The PDK used here is IHP SG13G2 with a modified .lib file: the timing, capacitance and power values were changed, while the .lef, .gds and wire RC files are unchanged. All results below are for the modified .lib, and differ from what the original PDK gives.

<file path="src/rtl/seg7_scan_ctrl_pkg.sv">
`default_nettype none
// ============================================================================
// Module      : seg7_scan_ctrl_pkg
// Description : Shared types and constants for the 7-segment scan controller.
// Revision    : 1.0 - initial release
// ============================================================================
package seg7_scan_ctrl_pkg;

    typedef enum logic [0:0] {
        ST_BLANK = 1'b0,
        ST_SHOW  = 1'b1
    } scan_state_e;

    // All outputs are active-low, so "off" is all ones.
    localparam logic [6:0]  SEG_OFF = 7'b1111111;
    localparam logic [31:0] AN_OFF  = 32'hFFFF_FFFF;

    // Segment order {g,f,e,d,c,b,a}; entry 0 is the rightmost element.
    localparam logic [15:0][6:0] HEX_SEG = {
        7'b0001110, 7'b0000110, 7'b0100001, 7'b1000110,
        7'b0000011, 7'b0001000, 7'b0010000, 7'b0000000,
        7'b1111000, 7'b0000010, 7'b0010010, 7'b0011001,
        7'b0110000, 7'b0100100, 7'b1111001, 7'b1000000
    };

endpackage
`default_nettype wire

</file>
<file path="src/rtl/seg7_scan_ctrl_hex_dec.sv">
`default_nettype none
// ============================================================================
// Module      : seg7_hex_dec
// Description : Combinational hex nibble to active-low 7-segment decode.
// Revision    : 1.0 - initial release
// ============================================================================
module seg7_hex_dec
    import seg7_scan_ctrl_pkg::*;
(
    input  logic [3:0] hex_i,
    output logic [6:0] seg_o
);

    assign seg_o = HEX_SEG[hex_i];

endmodule
`default_nettype wire

</file>
<file path="src/rtl/seg7_scan_ctrl.sv">
`default_nettype none
// ============================================================================
// Module      : seg7_scan_ctrl
// Description : Time-multiplexed scan controller for a common-anode display.
// Revision    : 1.0 - initial release
// ============================================================================
module seg7_scan_ctrl
    import seg7_scan_ctrl_pkg::*;
#(
    parameter int NUM_DIGITS = 4,
    parameter int ON_CYC     = 50000,
    parameter int BLANK_CYC  = 500
) (
    input  logic                    clk,
    input  logic                    rst,
    input  logic [4*NUM_DIGITS-1:0] value_i,
    input  logic [NUM_DIGITS-1:0]   dp_in_i,
    input  logic [NUM_DIGITS-1:0]   dig_en_i,
    input  logic                    load_i,
    output logic [NUM_DIGITS-1:0]   an_o,
    output logic [6:0]              seg_o,
    output logic                    dp_o,
    output logic                    frame_done_o
);

    localparam int CNT_MAX = (ON_CYC > BLANK_CYC) ? ON_CYC : BLANK_CYC;
    localparam int CNT_W   = (CNT_MAX > 1) ? $clog2(CNT_MAX) : 1;
    localparam int IDX_W   = (NUM_DIGITS > 1) ? $clog2(NUM_DIGITS) : 1;
    localparam logic [IDX_W-1:0]      IDX_LAST   = IDX_W'(NUM_DIGITS - 1);
    localparam logic [CNT_W-1:0]      ON_LAST    = CNT_W'(ON_CYC - 1);
    localparam logic [CNT_W-1:0]      BLANK_LAST = CNT_W'(BLANK_CYC - 1);
    localparam logic [NUM_DIGITS-1:0] AN_ALL_OFF = AN_OFF[NUM_DIGITS-1:0];

    scan_state_e             state_q, state_d;
    logic [CNT_W-1:0]        cnt_q, cnt_d;
    logic [IDX_W-1:0]        idx_q, idx_d;
    logic [4*NUM_DIGITS-1:0] hold_val_q, hold_val_d, shd_val_q, shd_val_d;
    logic [NUM_DIGITS-1:0]   hold_dp_q, hold_dp_d, shd_dp_q, shd_dp_d;
    logic [NUM_DIGITS-1:0]   hold_en_q, hold_en_d, shd_en_q, shd_en_d;
    logic                    pending_q, pending_d;
    logic [NUM_DIGITS-1:0]   an_q, an_d;
    logic [6:0]              seg_q, seg_d;
    logic                    dp_q, dp_d;
    logic                    fdone_q, fdone_d;
    logic                    w_boundary;
    logic [3:0]              w_nibble;
    logic [6:0]              w_dec_seg;

    always_ff @(posedge clk or posedge rst) begin
        if (rst) begin
            state_q    <= ST_BLANK;
            cnt_q      <= '0;
            idx_q      <= '0;
            hold_val_q <= '0;
            hold_dp_q  <= '0;
            hold_en_q  <= '0;
            shd_val_q  <= '0;
            shd_dp_q   <= '0;
            shd_en_q   <= '0;
            pending_q  <= 1'b0;
            an_q       <= AN_ALL_OFF;
            seg_q      <= SEG_OFF;
            dp_q       <= 1'b1;
            fdone_q    <= 1'b0;
        end else begin
            state_q    <= state_d;
            cnt_q      <= cnt_d;
            idx_q      <= idx_d;
            hold_val_q <= hold_val_d;
            hold_dp_q  <= hold_dp_d;
            hold_en_q  <= hold_en_d;
            shd_val_q  <= shd_val_d;
            shd_dp_q   <= shd_dp_d;
            shd_en_q   <= shd_en_d;
            pending_q  <= pending_d;
            an_q       <= an_d;
            seg_q      <= seg_d;
            dp_q       <= dp_d;
            fdone_q    <= fdone_d;
        end
    end

    always_comb begin
        state_d    = state_q;
        cnt_d      = cnt_q + CNT_W'(1);
        idx_d      = idx_q;
        w_boundary = 1'b0;
        case (state_q)
            ST_BLANK: begin
                if (cnt_q == BLANK_LAST) begin
                    state_d = ST_SHOW;
                    cnt_d   = '0;
                end
            end
            ST_SHOW: begin
                if (cnt_q == ON_LAST) begin
                    state_d    = ST_BLANK;
                    cnt_d      = '0;
                    w_boundary = (idx_q == IDX_LAST);
                    idx_d      = (idx_q == IDX_LAST) ? '0 : idx_q + IDX_W'(1);
                end
            end
            default: begin
                state_d = ST_BLANK;
                cnt_d   = '0;
            end
        endcase

        // Shadow only moves at a frame boundary; a load on that cycle wins.
        hold_val_d = hold_val_q;
        hold_dp_d  = hold_dp_q;
        hold_en_d  = hold_en_q;
        shd_val_d  = shd_val_q;
        shd_dp_d   = shd_dp_q;
        shd_en_d   = shd_en_q;
        pending_d  = pending_q;
        if (load_i) begin
            hold_val_d = value_i;
            hold_dp_d  = dp_in_i;
            hold_en_d  = dig_en_i;
            pending_d  = 1'b1;
        end
        if (w_boundary && load_i) begin
            shd_val_d = value_i;
            shd_dp_d  = dp_in_i;
            shd_en_d  = dig_en_i;
            pending_d = 1'b0;
        end else if (w_boundary && pending_q) begin
            shd_val_d = hold_val_q;
            shd_dp_d  = hold_dp_q;
            shd_en_d  = hold_en_q;
            pending_d = 1'b0;
        end
    end

    seg7_hex_dec u_hex_dec (
        .hex_i (w_nibble),
        .seg_o (w_dec_seg)
    );

    // Outputs are computed from the next state so they land on the same edge.
    always_comb begin
        w_nibble = 4'h0;
        an_d     = AN_ALL_OFF;
        seg_d    = SEG_OFF;
        dp_d     = 1'b1;
        fdone_d  = (state_d == ST_SHOW) && (cnt_d == ON_LAST) && (idx_d == IDX_LAST);
        for (int i = 0; i < NUM_DIGITS; i++) begin
            if (idx_d == IDX_W'(i)) begin
                w_nibble = shd_val_q[4*i +: 4];
                if (state_d == ST_SHOW && shd_en_q[i]) begin
                    an_d[i] = 1'b0;
                    seg_d   = w_dec_seg;
                    dp_d    = ~shd_dp_q[i];
                end
            end
        end
    end

    assign an_o         = an_q;
    assign seg_o        = seg_q;
    assign dp_o         = dp_q;
    assign frame_done_o = fdone_q;

endmodule
`default_nettype wire

</file>
<file path="config.mk">
export PLATFORM = ihp-sg13g2
export DESIGN_NAME = seg7_scan_ctrl
export DESIGN_NICKNAME = d
export VERILOG_FILES = /design/src/rtl/seg7_scan_ctrl_pkg.sv /design/src/rtl/seg7_scan_ctrl_hex_dec.sv /design/src/rtl/seg7_scan_ctrl.sv
export SDC_FILE = /design/constraint.sdc
export NUM_CORES = 1
export LEC_CHECK = 0
export BUFFER_PORTS_ARGS = -buffer_cell sg13g2_buf_2
export CORE_MARGIN = 20
export CORE_UTILIZATION = 40
export DETAILED_ROUTE_END_ITERATION = 8
export LIB_FILES = /design/modified/sg13g2_stdcell_typ_1p20V_25C.lib
export PLACE_DENSITY = 0.7
export SETUP_SLACK_MARGIN = 0.4
export SYNTH_ARGS = -nofsm -noshare
export SYNTH_HDL_FRONTEND = slang
export SYNTH_SLANG_ARGS = --single-unit
export TNS_END_PERCENT = 50
</file>
<file path="constraint.sdc">
create_clock -name clk -period 1.96 [get_ports clk]
set_input_delay 0.098 -clock clk [delete_from_list [all_inputs] [get_ports clk]]
set_output_delay 0.098 -clock clk [all_outputs]
set_load 0.02 [all_outputs]
</file>
<file path="ihp-sg13g2_excerpts/config.mk">
# Excerpt of ihp-sg13g2/config.mk
# A value set with ?= is a default, which the design's own settings replace.
export DONT_USE_CELLS += \
sg13g2_lgcp_1 \
sg13g2_sighold \
sg13g2_slgcp_1 \
sg13g2_dfrbp_2
export MIN_ROUTING_LAYER    ?= Metal2
export MAX_ROUTING_LAYER    ?= Metal5
</file>
<file path="ihp-sg13g2_excerpts/tech.lef">
# Excerpt of ihp-sg13g2/lef/sg13g2_tech.lef
LAYER Metal1
  TYPE ROUTING ;
  DIRECTION HORIZONTAL ;
  PITCH 0.42 ;
  WIDTH 0.16 ;
END Metal1
LAYER Metal2
  TYPE ROUTING ;
  DIRECTION VERTICAL ;
  PITCH 0.48 ;
  WIDTH 0.20 ;
END Metal2
LAYER Metal3
  TYPE ROUTING ;
  DIRECTION HORIZONTAL ;
  PITCH 0.42 ;
  WIDTH 0.20 ;
END Metal3
LAYER Metal4
  TYPE ROUTING ;
  DIRECTION VERTICAL ;
  PITCH 0.48 ;
  WIDTH 0.20 ;
END Metal4
LAYER Metal5
  TYPE ROUTING ;
  DIRECTION HORIZONTAL ;
  PITCH 0.42 ;
  WIDTH 0.20 ;
END Metal5
# Excerpt of ihp-sg13g2/lef/sg13g2_stdcell.lef
SITE CoreSite
  CLASS CORE ;
  SIZE 0.48 BY 3.78 ;
END CoreSite
</file>
<file path="ihp-sg13g2_excerpts/setRC.tcl">
# Excerpt of ihp-sg13g2/setRC.tcl
# Resistance in kohm and capacitance in pF, per um of wire. Final timing uses extracted values instead.
set_layer_rc -layer Metal2 -resistance 2.53519E-03 -capacitance 1.69121E-04
set_layer_rc -layer Metal3 -resistance 1.54329E-03 -capacitance 1.82832E-04
set_layer_rc -layer Metal4 -resistance 6.31424E-04 -capacitance 1.66454E-04
set_layer_rc -layer Metal5 -resistance 6.84051E-04 -capacitance 8.57431E-05
set_wire_rc -signal -resistance 2.07259E-03 -capacitance 1.73072E-04
set_wire_rc -clock -resistance 2.48603E-03 -capacitance 1.44812E-04
</file>
<file path="ihp-sg13g2_excerpts/modified/cells.lib">
/* Modified .lib (not the original IHP SG13G2 values) */
/* Excerpt of the modified library that the flow read. It holds, for a selection of cell families,
   the type with the most total area after synthesis of run 1. Some cells of the worst setup path
   after layout of run 1 are included. Delay tables are given for some arcs of that path, cut to the
   rows and columns near its slews and loads. Of an arc's conditions, only those that set its delay
   on the path are kept. Further tables are examples, with their first few index points only. Other
   cells, attributes and tables are omitted. */
/* /design/modified/sg13g2_stdcell_typ_1p20V_25C.lib (modified) */
library (sg13g2_stdcell_typ_1p20V_25C) {
  delay_model : table_lookup;
  capacitive_load_unit (1,pf);
  leakage_power_unit : "1pW";
  time_unit : "1ns";
  voltage_unit : "1V";
  input_threshold_pct_fall : 50;
  input_threshold_pct_rise : 50;
  nom_voltage : 1.2;
  output_threshold_pct_fall : 50;
  output_threshold_pct_rise : 50;
  slew_lower_threshold_pct_fall : 20;
  slew_lower_threshold_pct_rise : 20;
  slew_upper_threshold_pct_fall : 80;
  slew_upper_threshold_pct_rise : 80;
  power_lut_template (POWER_7x7ds1) {
    variable_1 : input_transition_time;
    variable_2 : total_output_net_capacitance;
  }
  lu_table_template (TIMING_DELAY_7x7ds1) {
    variable_1 : input_net_transition;
    variable_2 : total_output_net_capacitance;
  }
  power_lut_template (passive_POWER_7x1ds1) {
    variable_1 : input_transition_time;
  }
  cell (sg13g2_a21oi_1) {
    area : 9.072;
    cell_leakage_power : 64.1071;
    pin (Y) {
      direction : "output";
      function : "!((A1*A2)+B1)";
    }
    pin (A1) {
      direction : "input";
      capacitance : 0.00325503;
    }
    pin (A2) {
      direction : "input";
      capacitance : 0.00329345;
    }
    pin (B1) {
      direction : "input";
      capacitance : 0.00310855;
    }
  }
  cell (sg13g2_a22oi_1) {
    area : 10.8486;
    pin (Y) {
      direction : "output";
      function : "!((A1*A2)+(B1*B2))";
      timing () {
        related_pin : "A2";
        timing_sense : negative_unate;
        timing_type : combinational;
        when : "(A1 * B1)";
        cell_fall (TIMING_DELAY_7x7ds1) {
          index_1 ("0.0966, 0.174");
          index_2 ("0.001, 0.0234");
          values ( \
            "0.059714, 0.13732", \
            "0.075323, 0.162141" \
          );
        }
      }
    }
    pin (A1) {
      direction : "input";
      capacitance : 0.0033519;
    }
    pin (A2) {
      direction : "input";
      capacitance : 0.00334335;
    }
    pin (B1) {
      direction : "input";
      capacitance : 0.0032809;
    }
    pin (B2) {
      direction : "input";
      capacitance : 0.00325662;
    }
  }
  cell (sg13g2_and2_1) {
    area : 9.072;
    cell_leakage_power : 92.1987;
    pin (X) {
      direction : "output";
      function : "(A*B)";
    }
    pin (A) {
      direction : "input";
      capacitance : 0.00292394;
    }
    pin (B) {
      direction : "input";
      capacitance : 0.00291654;
    }
  }
  cell (sg13g2_and4_2) {
    area : 16.3296;
    pin (X) {
      direction : "output";
      function : "(A*B*C*D)";
      timing () {
        related_pin : "C";
        timing_sense : positive_unate;
        timing_type : combinational;
        cell_rise (TIMING_DELAY_7x7ds1) {
          index_1 ("0.0186, 0.0966, 0.174");
          index_2 ("0.001, 0.0468, 0.078");
          values ( \
            "0.200204, 0.320628, 0.378832", \
            "0.235586, 0.356898, 0.415387", \
            "0.264168, 0.386883, 0.445035" \
          );
        }
      }
    }
    pin (A) {
      direction : "input";
      capacitance : 0.00272972;
    }
    pin (B) {
      direction : "input";
      capacitance : 0.00286647;
    }
    pin (C) {
      direction : "input";
      capacitance : 0.00286395;
    }
    pin (D) {
      direction : "input";
      capacitance : 0.00287166;
    }
  }
  cell (sg13g2_buf_2) {
    area : 9.072;
    cell_leakage_power : 157.944;
    pin (X) {
      direction : "output";
      function : "A";
      timing () {
        related_pin : "A";
        timing_sense : positive_unate;
        timing_type : combinational;
        cell_fall (TIMING_DELAY_7x7ds1) {
          index_1 ("0.0186, 0.0966, 0.174, 0.3294");
          index_2 ("0.001, 0.0468");
          values ( \
            "0.0628791, 0.126245", \
            "0.100249, 0.164953", \
            "0.124817, 0.191484", \
            "0.159479, 0.231047" \
          );
        }
      }
    }
    pin (A) {
      direction : "input";
      capacitance : 0.00303834;
    }
  }
  cell (sg13g2_dfrbpq_1) {
    area : 48.9888;
    cell_leakage_power : 505.411;
    pin (Q) {
      direction : "output";
      function : "IQ";
      timing () {
        related_pin : "CLK";
        timing_sense : non_unate;
        timing_type : rising_edge;
        cell_rise (TIMING_DELAY_7x7ds1) {
          index_1 ("0.0186, 0.0966, 0.174");
          index_2 ("0.001, 0.0234");
          values ( \
            "0.132865, 0.188323", \
            "0.164801, 0.220747", \
            "0.186619, 0.242462" \
          );
        }
      }
    }
    pin (CLK) {
      direction : "input";
      capacitance : 0.00351749;
      internal_power () {
        rise_power (passive_POWER_7x1ds1) {
          index_1 ("0.0186, 0.0966");
          values ( \
            "0.0127038, 0.0122596" \
          );
        }
      }
    }
    pin (D) {
      direction : "input";
      capacitance : 0.00180292;
    }
    pin (RESET_B) {
      direction : "input";
      capacitance : 0.00646006;
    }
    ff (IQ,IQN) {
      clear : "RESET_B'";
      clocked_on : "CLK";
      next_state : "D";
    }
  }
  cell (sg13g2_inv_1) {
    area : 5.4432;
    cell_leakage_power : 34.6518;
    pin (Y) {
      direction : "output";
      function : "!(A)";
      timing () {
        related_pin : "A";
        timing_sense : negative_unate;
        timing_type : combinational;
        cell_rise (TIMING_DELAY_7x7ds1) {
          index_1 ("0.0186, 0.0966");
          index_2 ("0.001, 0.0234");
          values ( \
            "0.0211816, 0.0874438", \
            "0.0410284, 0.1312" \
          );
        }
      }
    }
    pin (A) {
      direction : "input";
      capacitance : 0.00260938;
    }
  }
  cell (sg13g2_mux2_1) {
    area : 18.144;
    cell_leakage_power : 135.486;
    pin (X) {
      direction : "output";
      function : "(!S*A0)+(S*A1)";
      timing () {
        related_pin : "A1";
        timing_sense : positive_unate;
        timing_type : combinational;
        cell_fall (TIMING_DELAY_7x7ds1) {
          index_1 ("0.0186, 0.0966");
          index_2 ("0.001, 0.0234");
          values ( \
            "0.0921438, 0.16318", \
            "0.122241, 0.194215" \
          );
        }
      }
      internal_power () {
        related_pin : "S";
        rise_power (POWER_7x7ds1) {
          index_1 ("0.0186, 0.0966");
          index_2 ("0.001, 0.0234");
          values ( \
            "0.00925831, 0.00964652", \
            "0.00916514, 0.00953366" \
          );
        }
      }
    }
    pin (A0) {
      direction : "input";
      capacitance : 0.00283616;
    }
    pin (A1) {
      direction : "input";
      capacitance : 0.0029423;
    }
    pin (S) {
      direction : "input";
      capacitance : 0.00515132;
    }
  }
  cell (sg13g2_nand2_1) {
    area : 7.2576;
    cell_leakage_power : 48.7474;
    pin (Y) {
      direction : "output";
      function : "!(A*B)";
      internal_power () {
        related_pin : "B";
        rise_power (POWER_7x7ds1) {
          index_1 ("0.0186, 0.0966");
          index_2 ("0.001, 0.0234, 0.039");
          values ( \
            "0.00247441, 0.00266157, 0.00263026", \
            "0.0022809, 0.00248889, 0.00249548" \
          );
        }
      }
    }
    pin (A) {
      direction : "input";
      capacitance : 0.00366513;
    }
    pin (B) {
      direction : "input";
      capacitance : 0.00378221;
    }
  }
  cell (sg13g2_nand3_1) {
    area : 9.072;
    pin (Y) {
      direction : "output";
      function : "!(A*B*C)";
      timing () {
        related_pin : "B";
        timing_sense : negative_unate;
        timing_type : combinational;
        cell_rise (TIMING_DELAY_7x7ds1) {
          index_1 ("0.0186, 0.0966");
          index_2 ("0.001, 0.0234, 0.039");
          values ( \
            "0.0289465, 0.0912334, 0.133694", \
            "0.0559061, 0.133695, 0.177302" \
          );
        }
      }
    }
    pin (A) {
      direction : "input";
      capacitance : 0.00365731;
    }
    pin (B) {
      direction : "input";
      capacitance : 0.00382205;
    }
    pin (C) {
      direction : "input";
      capacitance : 0.00378355;
    }
  }
  cell (sg13g2_nor2_1) {
    area : 7.2576;
    cell_leakage_power : 77.1189;
    pin (Y) {
      direction : "output";
      function : "!(A+B)";
      timing () {
        related_pin : "A";
        timing_sense : negative_unate;
        timing_type : combinational;
        cell_rise (TIMING_DELAY_7x7ds1) {
          index_1 ("0.0186, 0.0966, 0.174");
          index_2 ("0.001, 0.0234");
          values ( \
            "0.0310414, 0.127959", \
            "0.0485518, 0.15099", \
            "0.0580663, 0.171085" \
          );
        }
      }
    }
    pin (A) {
      direction : "input";
      capacitance : 0.0026758;
    }
    pin (B) {
      direction : "input";
      capacitance : 0.00256877;
    }
  }
  cell (sg13g2_o21ai_1) {
    area : 9.072;
    cell_leakage_power : 69.652;
    pin (Y) {
      direction : "output";
      function : "!((A1+A2)*B1)";
      timing () {
        related_pin : "A1";
        timing_sense : negative_unate;
        timing_type : combinational;
        cell_rise (TIMING_DELAY_7x7ds1) {
          index_1 ("0.0186, 0.0966");
          index_2 ("0.001, 0.0234, 0.039");
          values ( \
            "0.0868939, 0.290715, 0.430279", \
            "0.123953, 0.332842, 0.472774" \
          );
        }
      }
    }
    pin (A1) {
      direction : "input";
      capacitance : 0.00421444;
    }
    pin (A2) {
      direction : "input";
      capacitance : 0.00417575;
    }
    pin (B1) {
      direction : "input";
      capacitance : 0.00401204;
    }
  }
  cell (sg13g2_or2_1) {
    area : 9.072;
    pin (X) {
      direction : "output";
      function : "(A+B)";
      timing () {
        related_pin : "B";
        timing_sense : positive_unate;
        timing_type : combinational;
        cell_fall (TIMING_DELAY_7x7ds1) {
          index_1 ("0.0186, 0.0966");
          index_2 ("0.001, 0.0234, 0.039");
          values ( \
            "0.0954781, 0.167382, 0.207183", \
            "0.130954, 0.203819, 0.24398" \
          );
        }
      }
    }
    pin (A) {
      direction : "input";
      capacitance : 0.00320937;
    }
    pin (B) {
      direction : "input";
      capacitance : 0.00298626;
    }
  }
  cell (sg13g2_or4_1) {
    area : 14.5152;
    cell_leakage_power : 81.9119;
    pin (X) {
      direction : "output";
      function : "(A+B+C+D)";
    }
    pin (A) {
      direction : "input";
      capacitance : 0.00336421;
    }
    pin (B) {
      direction : "input";
      capacitance : 0.0032463;
    }
    pin (C) {
      direction : "input";
      capacitance : 0.00320371;
    }
    pin (D) {
      direction : "input";
      capacitance : 0.00309698;
    }
  }
  cell (sg13g2_xnor2_1) {
    area : 14.5152;
    cell_leakage_power : 163.604;
    pin (Y) {
      direction : "output";
      function : "!(A^B)";
      timing () {
        related_pin : "A";
        timing_sense : non_unate;
        timing_type : combinational;
        cell_rise (TIMING_DELAY_7x7ds1) {
          index_1 ("0.0186, 0.0966");
          index_2 ("0.001, 0.0234, 0.039");
          values ( \
            "0.0478686, 0.164045, 0.243185", \
            "0.0721053, 0.192353, 0.271814" \
          );
        }
      }
    }
    pin (A) {
      direction : "input";
      capacitance : 0.00635262;
    }
    pin (B) {
      direction : "input";
      capacitance : 0.00574979;
    }
  }
}
</file>
# results with the modified .lib
Word-level counts from Yosys, hierarchy flattened
Memories as Yosys holds them, arrays and structs flattened.
Index checks and enable logic that the tools add are counted.

storage, ports and cells
  memories = 1
  bits in latches = 0
  register bits = 81
  RAM bits = 0
  output and inout bits = 13
  memory bits (read-only) = 112

operators by class
  reduce and logical (&&, ||, !) cells = 11
  bitwise operators = 5
  div/mod/pow operators = 0
  muxes and demuxes = 49
  equality and inequality tests = 7
  shift operators = 0
  add/subtract/negate cells = 2
  order comparisons = 1
  $mul = 0

memories
  name              depth  width  read ports  clocked after Yosys merged registers in  wr ports  RTL line                      source
  (name not given)  16     7      1           0                                        0         seg7_scan_ctrl_hex_dec.sv:14  assign seg_o = HEX_SEG[hex_i];

operators by type and width
  operator                 number
  $mux W16                 4
  $mux W7                  9
  $eq A16 B16 Y1 const B   2
  $mux W4                  8
  $pmux W16 S2             1
  $mux W1                  23
  $add A16 B1 Y16 const B  1
  $eq A16 B9 Y1 const B    1
  $logic_and A1 B1 Y1      8
  $eq A2 B2 Y1 const B     3
  $mux W2                  3
  $lt A4 B5 Y1 const B     1
  $not A1 Y1               5
  $reduce_bool A3 Y1       1
  $add A2 B1 Y2 const B    1
  $eq A2 B1 Y1 const B     1
  $logic_not A2 Y1         1
  $pmux W1 S2              1
  $reduce_bool A2 Y1       1

Logic depth before layout (Yosys ltp)
Gate-level depths: netlist of run 1.

  word-level depth = 19
  mapped depth = 11
  mapped depth without buffers = 8

Modules after synthesis
Synthesis of run 1 repeated with hierarchy kept, for this count alone.

unflattened totals
  cells, all modules = 398
  area, all modules = 7449.2 um2

by module, submodules not included
  module          instances  cells each  area an instance (um2)
  seg7_scan_ctrl  1          361         7079.1
  seg7_hex_dec    1          37          370.1

Worst setup path before layout of run 1
No wires, ideal clock.

  kind = register to register
  from = reg cnt_q[0]
  to = reg seg_q[1] (netlist: seg_o[1])
  buffers on the path = 3
  data arrival time = 1439 ps
  data required time = 1848 ps
  clock period less this slack = 1551 ps
  path slack = 409 ps
  cell stages (with the launch flop) = 12
  setup time = 112 ps
  cells stage by stage = dfrbpq_1 nand2_1 or2_1 or4_1 buf_4 nand3_1 and4_1 buf_2 a22oi_1 buf_4 mux2_1 a221oi_1

between the ends
  word-level cells in the longest chain between the ends = 18
  elaborated cells on any way between the ends = 29

RTL lines
  item                           RTL line                      source
  start: declaration             seg7_scan_ctrl.sv:35          logic [CNT_W-1:0] cnt_q, cnt_d;
  start signal: assignment       seg7_scan_ctrl.sv:67          cnt_q <= cnt_d;
  $eq A16 B16 Y1                 seg7_scan_ctrl.sv:96          if (cnt_q == ON_LAST) begin
  $mux W2                        seg7_scan_ctrl.sv:96
  $mux W2                        seg7_scan_ctrl.sv:88          case (state_q)
  $logic_not A2 Y1               seg7_scan_ctrl.sv:149         if (idx_d == IDX_W'(i)) begin
  $mux W4 (4 in a row)           seg7_scan_ctrl.sv:149
  $mem_v2 Z16 W7                 -
  $mux W7 (implied by the code)  seg7_scan_ctrl_hex_dec.sv:14
  $mux W7                        seg7_scan_ctrl.sv:151         if (state_d == ST_SHOW && shd_en_q[i]) begin
  $mux W7                        seg7_scan_ctrl.sv:149
  $mux W7                        seg7_scan_ctrl.sv:151
  $mux W7                        seg7_scan_ctrl.sv:149
  $mux W7                        seg7_scan_ctrl.sv:151
  $mux W7                        seg7_scan_ctrl.sv:149
  $mux W7                        seg7_scan_ctrl.sv:151
  $mux W7 (*)                    seg7_scan_ctrl.sv:149
  end signal: assignment         seg7_scan_ctrl.sv:77          seg_q <= seg_d;
  end: declaration               seg7_scan_ctrl.sv:42          logic [6:0] seg_q, seg_d;

Every way passes the cells marked *; elsewhere a longest branch is shown, timed or not. The select of a mux whose other input is x is not followed.
A chain may end at the register's enable or synchronous reset.

Worst setup path after layout of run 1
  from = reg cnt_q[3]
  to = reg seg_q[1] (netlist: seg_o[1])

Same word-level chain as after synthesis.

Use of the excerpt's cells after synthesis of run 1
instances and area
  cell type         number  total area (um2)
  dfrbpq_1          81      3968.1
  mux2_1            38      689.5
  nand2_1           37      268.5
  o21ai_1           24      217.7
  a21oi_1           22      199.6
  and2_1            22      199.6
  nor2_1            21      152.4
  xnor2_1           9       130.6
  nand3_1           12      108.9
  inv_1             19      103.4
  buf_2             8       72.6
  a22oi_1           4       43.4
  or4_1             2       29.0
  or2_1             2       18.1
  other types (21)  97      1170.3
  all cells         398     7371.8

Slew, load and delay along the final worst setup path of run 1
With extracted wires. A load is pins plus wire; the timer also models wire resistance, so a delay can differ from the table's value at that load.

launch
  kind = register to register
  clock arrival at the launching flip-flop = 0.3648 ns

arcs
  cell type  timing arc  edges         input wire delay (ns)  input slew (ns)  fanout  load (pF)  arc delay (ns)
  dfrbpq_1   CLK to Q    rise to rise  0.0000                 0.0404           3       0.0195     0.1876
  nand2_2    A to Y      rise to fall  0.0001                 0.0736           2       0.0101     0.0640
  or2_1      B to X      fall to fall  0.0000                 0.0485           3       0.0145     0.1524
  or4_1      C to X      fall to fall  0.0002                 0.0677           4       0.0301     0.3185
  buf_2      A to X      fall to fall  0.0007                 0.1372           2       0.0120     0.1289
  nand3_1    B to Y      fall to rise  0.0002                 0.0355           1       0.0042     0.0442
  and4_2     C to X      rise to rise  0.0000                 0.0441           6       0.0300     0.2879
  a22oi_1    A2 to Y     rise to fall  0.0005                 0.1153           1       0.0065     0.0830
  buf_4      A to X      fall to fall  0.0001                 0.0537           6       0.0313     0.1032
  mux2_1     A1 to X     fall to fall  0.0006                 0.0393           1       0.0074     0.1204
  a221oi_1   A1 to Y     fall to rise  0.0001                 0.0442           1       0.0050     0.1152

at the end point
  data arrival time = 1.9726 ns
  data required time = 2.2054 ns
  path slack = 0.2327 ns

# results with the modified .lib
==> results.json, run 1 <==
{
  "fmax_mhz": 579,
  "core-area_mm2": 0.0179,
  "worst_pin_slew_ns": 0.305,
  "r2r-start": "cnt_q[3]$_DFF_PP0_",
  "clk_pin_slew_ns": 0.04,
  "fp.dieH_um": 176,
  "slew_violations": 0,
  "metal2_usage_pct": 15.1,
  "syn_area_per_cell_um2": 18.5,
  "setup_tns_ns": 0,
  "cts_inserted_buffers": 17,
  "violations": "max-fanout violations",
  "final_common_cell": "dfrbpq_1",
  "placed_cells": 457,
  "clk_latency_ns": 0.37,
  "metal4_usage_pct": 0.147,
  "r2r_slack_ns": 0.23,
  "worstHoldEndpoint": "cnt_q[0]$_DFF_PP0_",
  "busiest_layer": "Metal2",
  "skew_ns": 0.00410,
  "overflow": 0,
  "antenna_left": 0,
  "area_delta_synth_final_pct": 28.0,
  "drv_fanout": 1,
  "die-area_mm2": 0.0309,
  "gp_congestion": 0.485,
  "crit_path_start_kind": "flop",
  "crit_chain": "nand2_2, or2_1, or4_1, buf_2, nand3_1, and4_2, a22oi_1, buf_4, mux2_1, a221oi_1",
  "required_ns": 2.21,
  "p_total_w": 0.00463,
  "syn-cell-area_mm2": 0.00737,
  "hold_start": "cnt_q[0]$_DFF_PP0_",
  "antenna_cells": 0,
  "wl_per_cell_um": 24.3,
  "routed_wl_um": 13700,
  "ys.flop_type": "dfrbpq_1",
  "worstSetupEndpointType": "flop",
  "first_pass_iters": 4,
  "cpPeakStageDelay_ns": 0.32,
  "drt_iter0_markers": 164,
  "rr_endpoint": "seg_o[1]$_DFF_PP1_",
  "antenna_found_initial": 0,
  "portBuffers": 39,
  "leakagePower_nw": 407,
  "cts_sinks": 81,
  "drc": 0,
  "h-tree-depth": 4,
  "path_class": "reg -> reg",
  "dp_hpwl_um": 9630,
  "die_w_um": 176,
  "grt_pass1_wl_um": 21500,
  "grt_pass1_vias": 3550,
  "cts_tree": "built",
  "syn_nets": 425,
  "clockRootBuffer": "buf_4",
  "hold_class": "reg -> reg",
  "grtUsagemetal3_pct": 9.13,
  "whs_path_depth": 1,
  "drive_gt1_share_pct": 24.9,
  "worstPathArrival_ns": 1.97,
  "viasPerCell": 6.08,
  "num_io_pins": 40,
  "track_usage_pct": 5.91,
  "synth_seq_cells": 81,
  "nNetsFinal": 577,
  "status": "complete, but fails checks",
  "vias": 3423,
  "reg2regPathDepth": 10,
  "setup_viol": 0,
  "clock_path_buffers": 2,
  "ir_worst_vdd_mv": 7.34,
  "layout.cells.non_filler": 563,
  "rows": 35,
  "grt_start_max_net_pins": 17,
  "yosysWarningCount": 1,
  "power_density_mw_per_mm2": 491,
  "synth_cells": 398,
  "slew_headroom_pct": 87.8,
  "seq_area_frac_synth_pct": 53.8,
  "fin_crit_sh_pct": 88.1,
  "maxCapViolations": 0,
  "rsz0062_at_grt": "yes",
  "initial_core_util_pct": 41.2,
  "hold_viol": 0,
  "final_core_util_pct": 52.7,
  "crit_slowest_cell": "or4_1",
  "fin_crit_ns": 1.73,
  "layout_common_cells": "dfrbpq_1 (71), buf_2 (65), buf_1 (64), mux2_1 (38), nand2_1 (34)",
  "ys_types": 35,
  "taps": 0,
  "path_max_fanout": 6
}
-- routing by layer --
| metal | share of wire (%) | vias to the layer above | routed length [µm] |
|---|---|---|---|
| Metal5 | 0 | - | 0 |
| Metal4 | 2.0 | 0 | 280 |
| Metal3 | 42 | 56 | 5700 |
| Metal2 | 56 | 1587 | 7720 |
| Metal1 | - | 1780 | - |
-- logic make-up after synthesis --
| kind of cell | Yosys count | synth area share, % |
|---|---|---|
| AND/OR/NAND/NOR | 162 | 20.9 |
| XOR/XNOR | 15 | 2.95 |
| multiplexers | 40 | 10.1 |
| flip-flops | 81 | 53.8 |
| buffers and inverters | 40 | 4.06 |
| AO/OA/AOI/OAI | 60 | 8.14 |
-- report_power, final --
part,switching [W],internal [W]
registers,0.0000136,0.00260
clock network,0.000514,0.00131
logic,0.0000718,0.000127
total,0.000600,0.00403
-- state kept, by name, indices dropped and copies added (netlist names) --
name and flops:
an_o 4, cnt_q 16, dp_o 1, frame_done_o 1, hold_dp_q 4, hold_en_q 4, hold_val_q 16, idx_q 2
pending_q 1, seg_o 7, shd_dp_q 4, shd_en_q 4, shd_val_q 16, state_q 1
-- metrics by stage --
stage / hold slack (ns) / instance area, µm² / worst slack, ns
2_1_floorplan: 0.216 / 7370 / 0.409
3_3_place_gp: 0.257 / 7850 / 0.175
3_5_place_dp: 0.260 / 7850 / 0.123
4_1_cts: 0.257 / 9040 / 0.306
5_1_grt: 0.254 / 9430 / 0.156
6_report: 0.248 / 9430 / 0.233
-- cells in the mapped netlist (7+ instances only) --
library cell	instances	area, µm²
dfrbpq_1	81	3970
mux2_1	38	689
nand2_1	37	269
o21ai_1	24	218
a21oi_1	22	200
and2_1	22	200
nor2_1	21	152
inv_1	19	103
nand3_1	12	109
nand2b_1	11	99.8
nor3_1	10	90.7
buf_1	9	65.3
nand4_1	9	98.0
nor4_1	9	98.0
xnor2_1	9	131
buf_2	8	72.6
a221oi_1	7	102
-- layout make-up --
type	count	area [µm²]
multi-input cells	277	3200
fillers	981	8480
repair buffers	154	1610
flip-flops and latches	81	3990
clock buffers	32	528
inverters	19	112
-- worst max-delay path: cells and delay by family, from the launching register on --
| kind | cells | cell delay [ns] |
|---|---|---|
| compound gates | 2 | 0.20 |
| simple gates | 5 | 0.86 |
| flops | 1 | 0.19 |
| mux | 1 | 0.12 |
| buf+inv | 2 | 0.23 |
-- how the worst max path moves through the flow --
stage | startpoint | endpoint | slack, ns | cells past startpoint
after floorplan | cnt_q[0]$_DFF_PP0_ | seg_o[1]$_DFF_PP1_ | 0.41 | 11
after global placement | cnt_q[0]$_DFF_PP0_ | seg_o[0]$_DFF_PP1_ | 0.18 | 10
after detailed placement | cnt_q[0]$_DFF_PP0_ | seg_o[0]$_DFF_PP1_ | 0.12 | 10
after CTS | cnt_q[11]$_DFF_PP0_ | seg_o[0]$_DFF_PP1_ | 0.31 | 10
after global routing | cnt_q[11]$_DFF_PP0_ | seg_o[4]$_DFF_PP1_ | 0.16 | 14
final | cnt_q[3]$_DFF_PP0_ | seg_o[1]$_DFF_PP1_ | 0.23 | 10
-- what timing repair did --
action / 4_1_cts / 5_1_grt
endpoints found under the setup margin: 34 / 34
pin swaps: 15 / 36
setup buffers: 21 / 27
hold buffers: 26 / 0
gates resized for setup: 23 / 37
endpoints found under the hold margin: 45 / 0
Power figures use the tool's default switching activity.
==> run 2, diff against run 1 <==
==> constraint.sdc (replaced) <==
create_clock -name clk -period 1.96 [get_ports clk]
set_input_delay 0.392 -clock clk [delete_from_list [all_inputs] [get_ports clk]]
set_output_delay 0.392 -clock clk [all_outputs]
set_load 0.02 [all_outputs]
# results with the modified .lib
==> run 2 against run 1 <==
Compared with the run above:
- the run still ends with max-fanout violations unresolved
- combinational power is 28% lower
- largest cell class unchanged
- register-to-register slack is essentially flat
- cell count is 5.0% lower
- clock power is essentially flat
==> results.json, run 2 (synthesis results as in run 1) <==
{
  "crit_path_start_kind": "flop",
  "status": "complete, but fails checks",
  "required_ns": 2.24,
  "layout_common_cells": "buf_2 (74), dfrbpq_1 (72), buf_1 (62), mux2_1 (38), nand2_1 (34)",
  "antenna_cells": 0,
  "fin_crit_sh_pct": 87.7,
  "cts_sinks": 81,
  "rsz0062_at_grt": "yes",
  "vias": 3283,
  "taps": 0,
  "placed_cells": 462,
  "grt_start_max_net_pins": 17,
  "portBuffers": 39,
  "core-area_mm2": 0.0179,
  "drc": 0,
  "cts_inserted_buffers": 17,
  "antenna_left": 0,
  "maxCapViolations": 0,
  "routed_wl_um": 13200,
  "fmax_mhz": 582,
  "fin_crit_ns": 1.72,
  "violations": "max-fanout violations",
  "area_delta_synth_final_pct": 19.7,
  "place_area_mm2": 0.00788,
  "worst_pin_slew_ns": 0.289,
  "die_w_um": 176,
  "grt_pass1_wl_um": 21200,
  "clk_pin_slew_ns": 0.04,
  "hold_viol": 0,
  "h-tree-depth": 4,
  "metal4_length_um": 279,
  "initial_core_util_pct": 41.2,
  "nNetsFinal": 549,
  "wl_per_cell_um": 24.7,
  "slew_violations": 0,
  "rows": 35,
  "worstPathArrival_ns": 1.99,
  "ir_worst_vdd_mv": 9.22,
  "drt_iter0_markers": 144,
  "final_common_cell": "buf_2",
  "num_io_pins": 40,
  "skew_ns": 0.00418,
  "clk_latency_ns": 0.37,
  "grt_pass1_vias": 3425,
  "slew_headroom_pct": 88.5,
  "drive_gt1_share_pct": 24.3,
  "track_usage_pct": 5.96,
  "cts_hold_buf": 0,
  "gp_congestion": 0.489,
  "power_density_mw_per_mm2": 518,
  "clock_path_buffers": 2,
  "layout.cells.non_filler": 535,
  "overflow": 0,
  "hold_class": "in -> reg",
  "cts_tree": "built",
  "wl_metal2_um": 7420,
  "top_regs": "cnt_q (16), hold_val_q (16), shd_val_q (16)",
  "path_max_fanout": 7,
  "fp.dieH_um": 176,
  "viasPerCell": 6.14,
  "leakagePower_nw": 414,
  "setup_tns_ns": 0,
  "wl_metal3_um": 5510,
  "p_total_w": 0.00458,
  "whs_ns": 0.210,
  "first_pass_iters": 4,
  "path_class": "reg -> reg",
  "setup_viol": 0,
  "clockRootBuffer": "buf_4",
  "die-area_mm2": 0.0309,
  "final_area_mm2": 0.00883,
  "dp_hpwl_um": 9760,
  "worstSetupEndpointType": "flop",
  "antenna_found_initial": 0,
  "drv_fanout": 1
}
run 2: cell types whose count changed in the layout (fill, tap and decap cells not counted), sizes merged:
cell         delta
buf             -2
dlygate4sd3    -26
run 2: area by class of cell:
class / instances / area [µm²]
Clock buffer: 32 / 528
Fill cell: 1049 / 9080
Sequential cell: 81 / 3980
Timing Repair Buffer: 126 / 1060
Inverter: 19 / 112
Multi-Input combinational cell: 277 / 3140
run 2: timing repair:
item / CTS / global route
setup buffers: 26 / 15
gates resized for setup: 35 / 3
pin swaps: 24 / 11
gates cloned: 0 / 0
endpoints found under the setup margin: 33 / 33
run 2: per-stage QoR:
| stage | worst slack, ns | util [%] |
|---|---|---|
| floorplan | 0.409 | - |
| global placement | 0.220 | 44.0 |
| detailed placement | 0.140 | 44.0 |
| CTS | 0.342 | 48.6 |
| global route | 0.192 | 49.3 |
| finish | 0.241 | 49.3 |
run 2: metal layers:
metal / vias to the layer above / part of all wire [%] / global-route usage (%)
Metal3: 78 / 42 / 9.19
Metal4: 6 / 2.1 / 0
Metal1: 1729 / - / -
Metal2: 1470 / 56 / 15.4
Metal5: - / 0.083 / 0
run 2: report_power, final:
part	internal (W)	total, W	switching, W
clock network	0.00131	0.00182	0.000510
registers	0.00260	0.00261	0.0000133
logic	0.0000808	0.000144	0.0000636
run 2: worst max-delay path, stage by stage, from the launching register on:
cell	delay (ns)
dfrbpq_2	0.17
nor4_2	0.10
nand3_1	0.15
or4_1	0.37
nand3_1	0.07
and4_2	0.28
buf_1	0.10
and4_1	0.19
o21ai_1	0.10
a21o_1	0.09
run 2: path summary, 6_finish.rpt:
check | from | to | slack (ns) | cells past startpoint
max in group asynchronous | rst | shd_val_q[9]$_DFFE_PP0P_ | 1.14 | 4
setup / recovery | cnt_q[12]$_DFF_PP0_ | seg_o[0]$_DFF_PP1_ | 0.24 | 9
hold reg to reg | cnt_q[0]$_DFF_PP0_ | cnt_q[0]$_DFF_PP0_ | 0.26 | 1
hold / removal | value_i[12] | hold_val_q[12]$_DFFE_PP0P_ | 0.21 | 2
min in group asynchronous | rst | hold_val_q[1]$_DFFE_PP0P_ | 0.30 | 2
setup reg to reg | cnt_q[12]$_DFF_PP0_ | seg_o[0]$_DFF_PP1_ | 0.24 | 9
==> run 3, diff against run 2 <==
ABC_AREA = 1   (was default)
# results with the modified .lib
==> run 3 against run 2 <==
Compared with the run above:
- the flow still finishes with violations (max-fanout violations)
- sequential share of layout area is 2.1 points higher
- worst hold slack worse by 0.0098 ns
- count of clock-buffer cells in the layout stayed put
- critical path type unchanged
- largest power group unchanged
==> results.json, run 3 <==
{
  "final_area_mm2": 0.00840,
  "setup_tns_ns": 0,
  "skew_ns": 0.0142,
  "p_sw_w": 0.000606,
  "power.internal_w": 0.00396,
  "final_core_util_pct": 48.8,
  "crit_path_start_kind": "flop",
  "top_regs": "cnt_q (16), hold_val_q (16), shd_val_q (16)",
  "overflow": 0,
  "num_io_pins": 40,
  "worstSetupEndpointType": "flop",
  "slew_headroom_pct": 89.1,
  "layout_common_cells": "nor2_1 (114), inv_1 (85), dfrbpq_1 (80), a21oi_1 (59), buf_2 (56)",
  "die_w_um": 174,
  "status": "complete, but fails checks",
  "dp_hpwl_um": 9280,
  "regArea_mm2": 0.00397,
  "fmax_mhz": 689,
  "multiInputGateArea_mm2": 0.00278,
  "clk_latency_ns": 0.37,
  "cp.depth": 9,
  "drc": 0,
  "leakagePower_nw": 402,
  "ys.flop_type": "dfrbpq_1",
  "h-tree-depth": 4,
  "worst_pin_slew_ns": 0.272,
  "ys_top_cells_by_area": "dfrbpq_1 (55%), nor2_1 (12%), a21oi_1 (7.5%)",
  "ir_worst_vdd_mv": 3.51,
  "hold_viol": 0,
  "whs_path_depth": 3,
  "power_density_mw_per_mm2": 543,
  "fp.dieH_um": 174,
  "placed_cells": 539,
  "cts_inserted_buffers": 17,
  "grt_pass1_vias": 3298,
  "synth_top_area_share_pct": 54.9,
  "path_class": "reg -> reg",
  "p_seq_share_pct": 56.3,
  "syn_nets": 507,
  "cts_tree": "built",
  "syn-cell-area_mm2": 0.00723,
  "antenna_left": 0,
  "fin_crit_ns": 1.45,
  "grt_pass1_wl_um": 19700,
  "yosysWarningCount": 1,
  "vias": 3214,
  "track_usage_pct": 5.59,
  "worstPathArrival_ns": 1.72,
  "synth_most_common_cell": "nor2_1",
  "required_ns": 2.23,
  "synth_cells": 480,
  "die-area_mm2": 0.0304,
  "drv_fanout": 1,
  "seq_area_frac_synth_pct": 54.9,
  "rsz0062_at_grt": "yes",
  "routed_wl_um": 12000,
  "clock_path_buffers": 2,
  "clk_pin_slew_ns": 0.04,
  "clockRootBuffer": "buf_4",
  "maxCapViolations": 0,
  "p_sw_share_pct": 13.3,
  "crit_chain": "nand2_2, nor3_2, nand2_2, nor3_2, nor2b_1, nand2b_1, buf_1, buf_1, mux2_1",
  "reg2regPathDepth": 9,
  "crit_buf_inv": 2,
  "slew_violations": 0,
  "core-area_mm2": 0.0172,
  "rows": 34,
  "final_common_cell": "nor2_1",
  "viasPerCell": 5.57,
  "taps": 0,
  "crit_slowest_cell": "dfrbpq_1",
  "initial_core_util_pct": 42.0,
  "place_ws_ns": 0.483,
  "cpPeakStageDelay_ns": 0.19,
  "place_area_mm2": 0.00773,
  "area_delta_synth_final_pct": 16.2,
  "syn_area_per_cell_um2": 15.1,
  "crit_family": "simple AND/OR/NAND/NOR gates",
  "synth_seq_cells": 81,
  "ys_types": 22,
  "path_max_fanout": 6,
  "antenna_cells": 0,
  "ys_top_cells_by_count": "nor2_1 (117), inv_1 (86), dfrbpq_1 (81), a21oi_1 (60), nand2_1 (29)",
  "gp_congestion": 0.502,
  "layout.cells.non_filler": 577,
  "violations": "max-fanout violations",
  "synth_top_cell_by_area": "dfrbpq_1",
  "pwr-share-comb_pct": 3.9,
  "grt_start_max_net_pins": 17,
  "hold_class": "in -> reg",
  "fillers": 1011,
  "layout_setup_ws_ns": 0.509,
  "portBuffers": 39,
  "wl_per_cell_um": 20.8,
  "drive_gt1_share_pct": 19.4,
  "setup_viol": 0,
  "cts_sinks": 81,
  "drt_iter0_markers": 173,
  "fin_crit_sh_pct": 74.0,
  "first_pass_iters": 4,
  "clkPwrFrac_pct": 39.8,
  "antenna_found_initial": 0,
  "nNetsFinal": 591
}
[run 3: changes by cell type in the layout (fill, tap and decap cells not counted), moves of 13 or more]
cell,previous run,this run
a21oi_1,21,59
nor2_1,20,114
nor2b_1,4,17
and2_1,21,0
inv_1,16,85
o21ai_1,24,0
nand2_1,34,21
buf_2,74,56
buf_1,62,35
mux2_1,38,13
[run 3: area by class of cell]
cell class | instances | share of cell area, %
timing repair buffer | 77 | 7.62
sequential | 81 | 47.2
multi-input combinational | 299 | 33.1
clock buffer | 32 | 6.28
inverter | 88 | 5.76
[run 3: layer usage]
layer	vias to the layer above	wire, µm	global-route usage, %
Metal5	-	23	0
Metal4	4	320	0.0737
Metal3	68	5260	8.96
Metal2	1400	6380	13.9
Metal1	1742	-	-
[run 3: kinds of logic (layout without fill, tap and decap cells)]
| kind of cell | after synthesis | count (layout) | share of synthesized area [%] |
|---|---|---|---|
| DFF | 81 | 81 | 54.9 |
| and+or+nand+nor | 219 | 219 | 25.0 |
| muxes | 13 | 13 | 3.26 |
| xor gates and xnor gates | 6 | 6 | 1.20 |
| buffers and inverters | 100 | 197 | 7.95 |
| AOI/OAI and AO/OA | 61 | 61 | 7.68 |
[run 3: path summary, 6_finish.rpt]
| path | startpoint | end | slack, ns |
|---|---|---|---|
| min | dp_in_i[0] | hold_dp_q[0]$_DFFE_PP0P_ | 0.20 |
| min reg2reg | hold_dp_q[0]$_DFFE_PP0P_ | hold_dp_q[0]$_DFFE_PP0P_ | 0.24 |
| min in group asynchronous | rst | pending_q$_DFFE_PP0P_ | 0.29 |
| max in group asynchronous | rst | shd_val_q[12]$_DFFE_PP0P_ | 1.14 |
| max reg2reg | cnt_q[1]$_DFF_PP0_ | shd_dp_q[3]$_DFFE_PP0P_ | 0.51 |
| max | cnt_q[1]$_DFF_PP0_ | shd_dp_q[3]$_DFFE_PP0P_ | 0.51 |
[run 3: power by group through the flow]
stage | clock network [W] | registers [W] | logic [W]
final | 0.00182 | 0.00257 | 0.000178
after global routing | 0.00192 | 0.00257 | 0.000198
after CTS | 0.00185 | 0.00257 | 0.000176
after detailed placement | 0 | 0.00260 | 0.000175
after global placement | 0 | 0.00260 | 0.000171
after floorplan | 0 | 0.00260 | 0.000112
[run 3: worst register-to-register path: stages (launching register included)]
cell and delay (ns):
dfrbpq_1 0.19, nand2_2 0.08, nor3_2 0.15, nand2_2 0.09
nor3_2 0.12, nor2b_1 0.14, nand2b_1 0.16, buf_1 0.16
buf_1 0.14, mux2_1 0.14
[run 3: timing repair]
item | in CTS | in global routing
hold buffers | 0 | 0
gates resized for setup | 0 | 19
endpoints found under the hold margin | 0 | 0
setup endpoints to repair | 0 | 23
setup buffers | 0 | 6
[run 3: per-stage QoR]
step / hold WS (ns) / power, W
finish: 0.201 / 0.00457
global route: 0.169 / 0.00469
CTS: 0.184 / 0.00459
detailed placement: 0.230 / 0.00277
global placement: 0.228 / 0.00277
floorplan: 0.221 / 0.00271
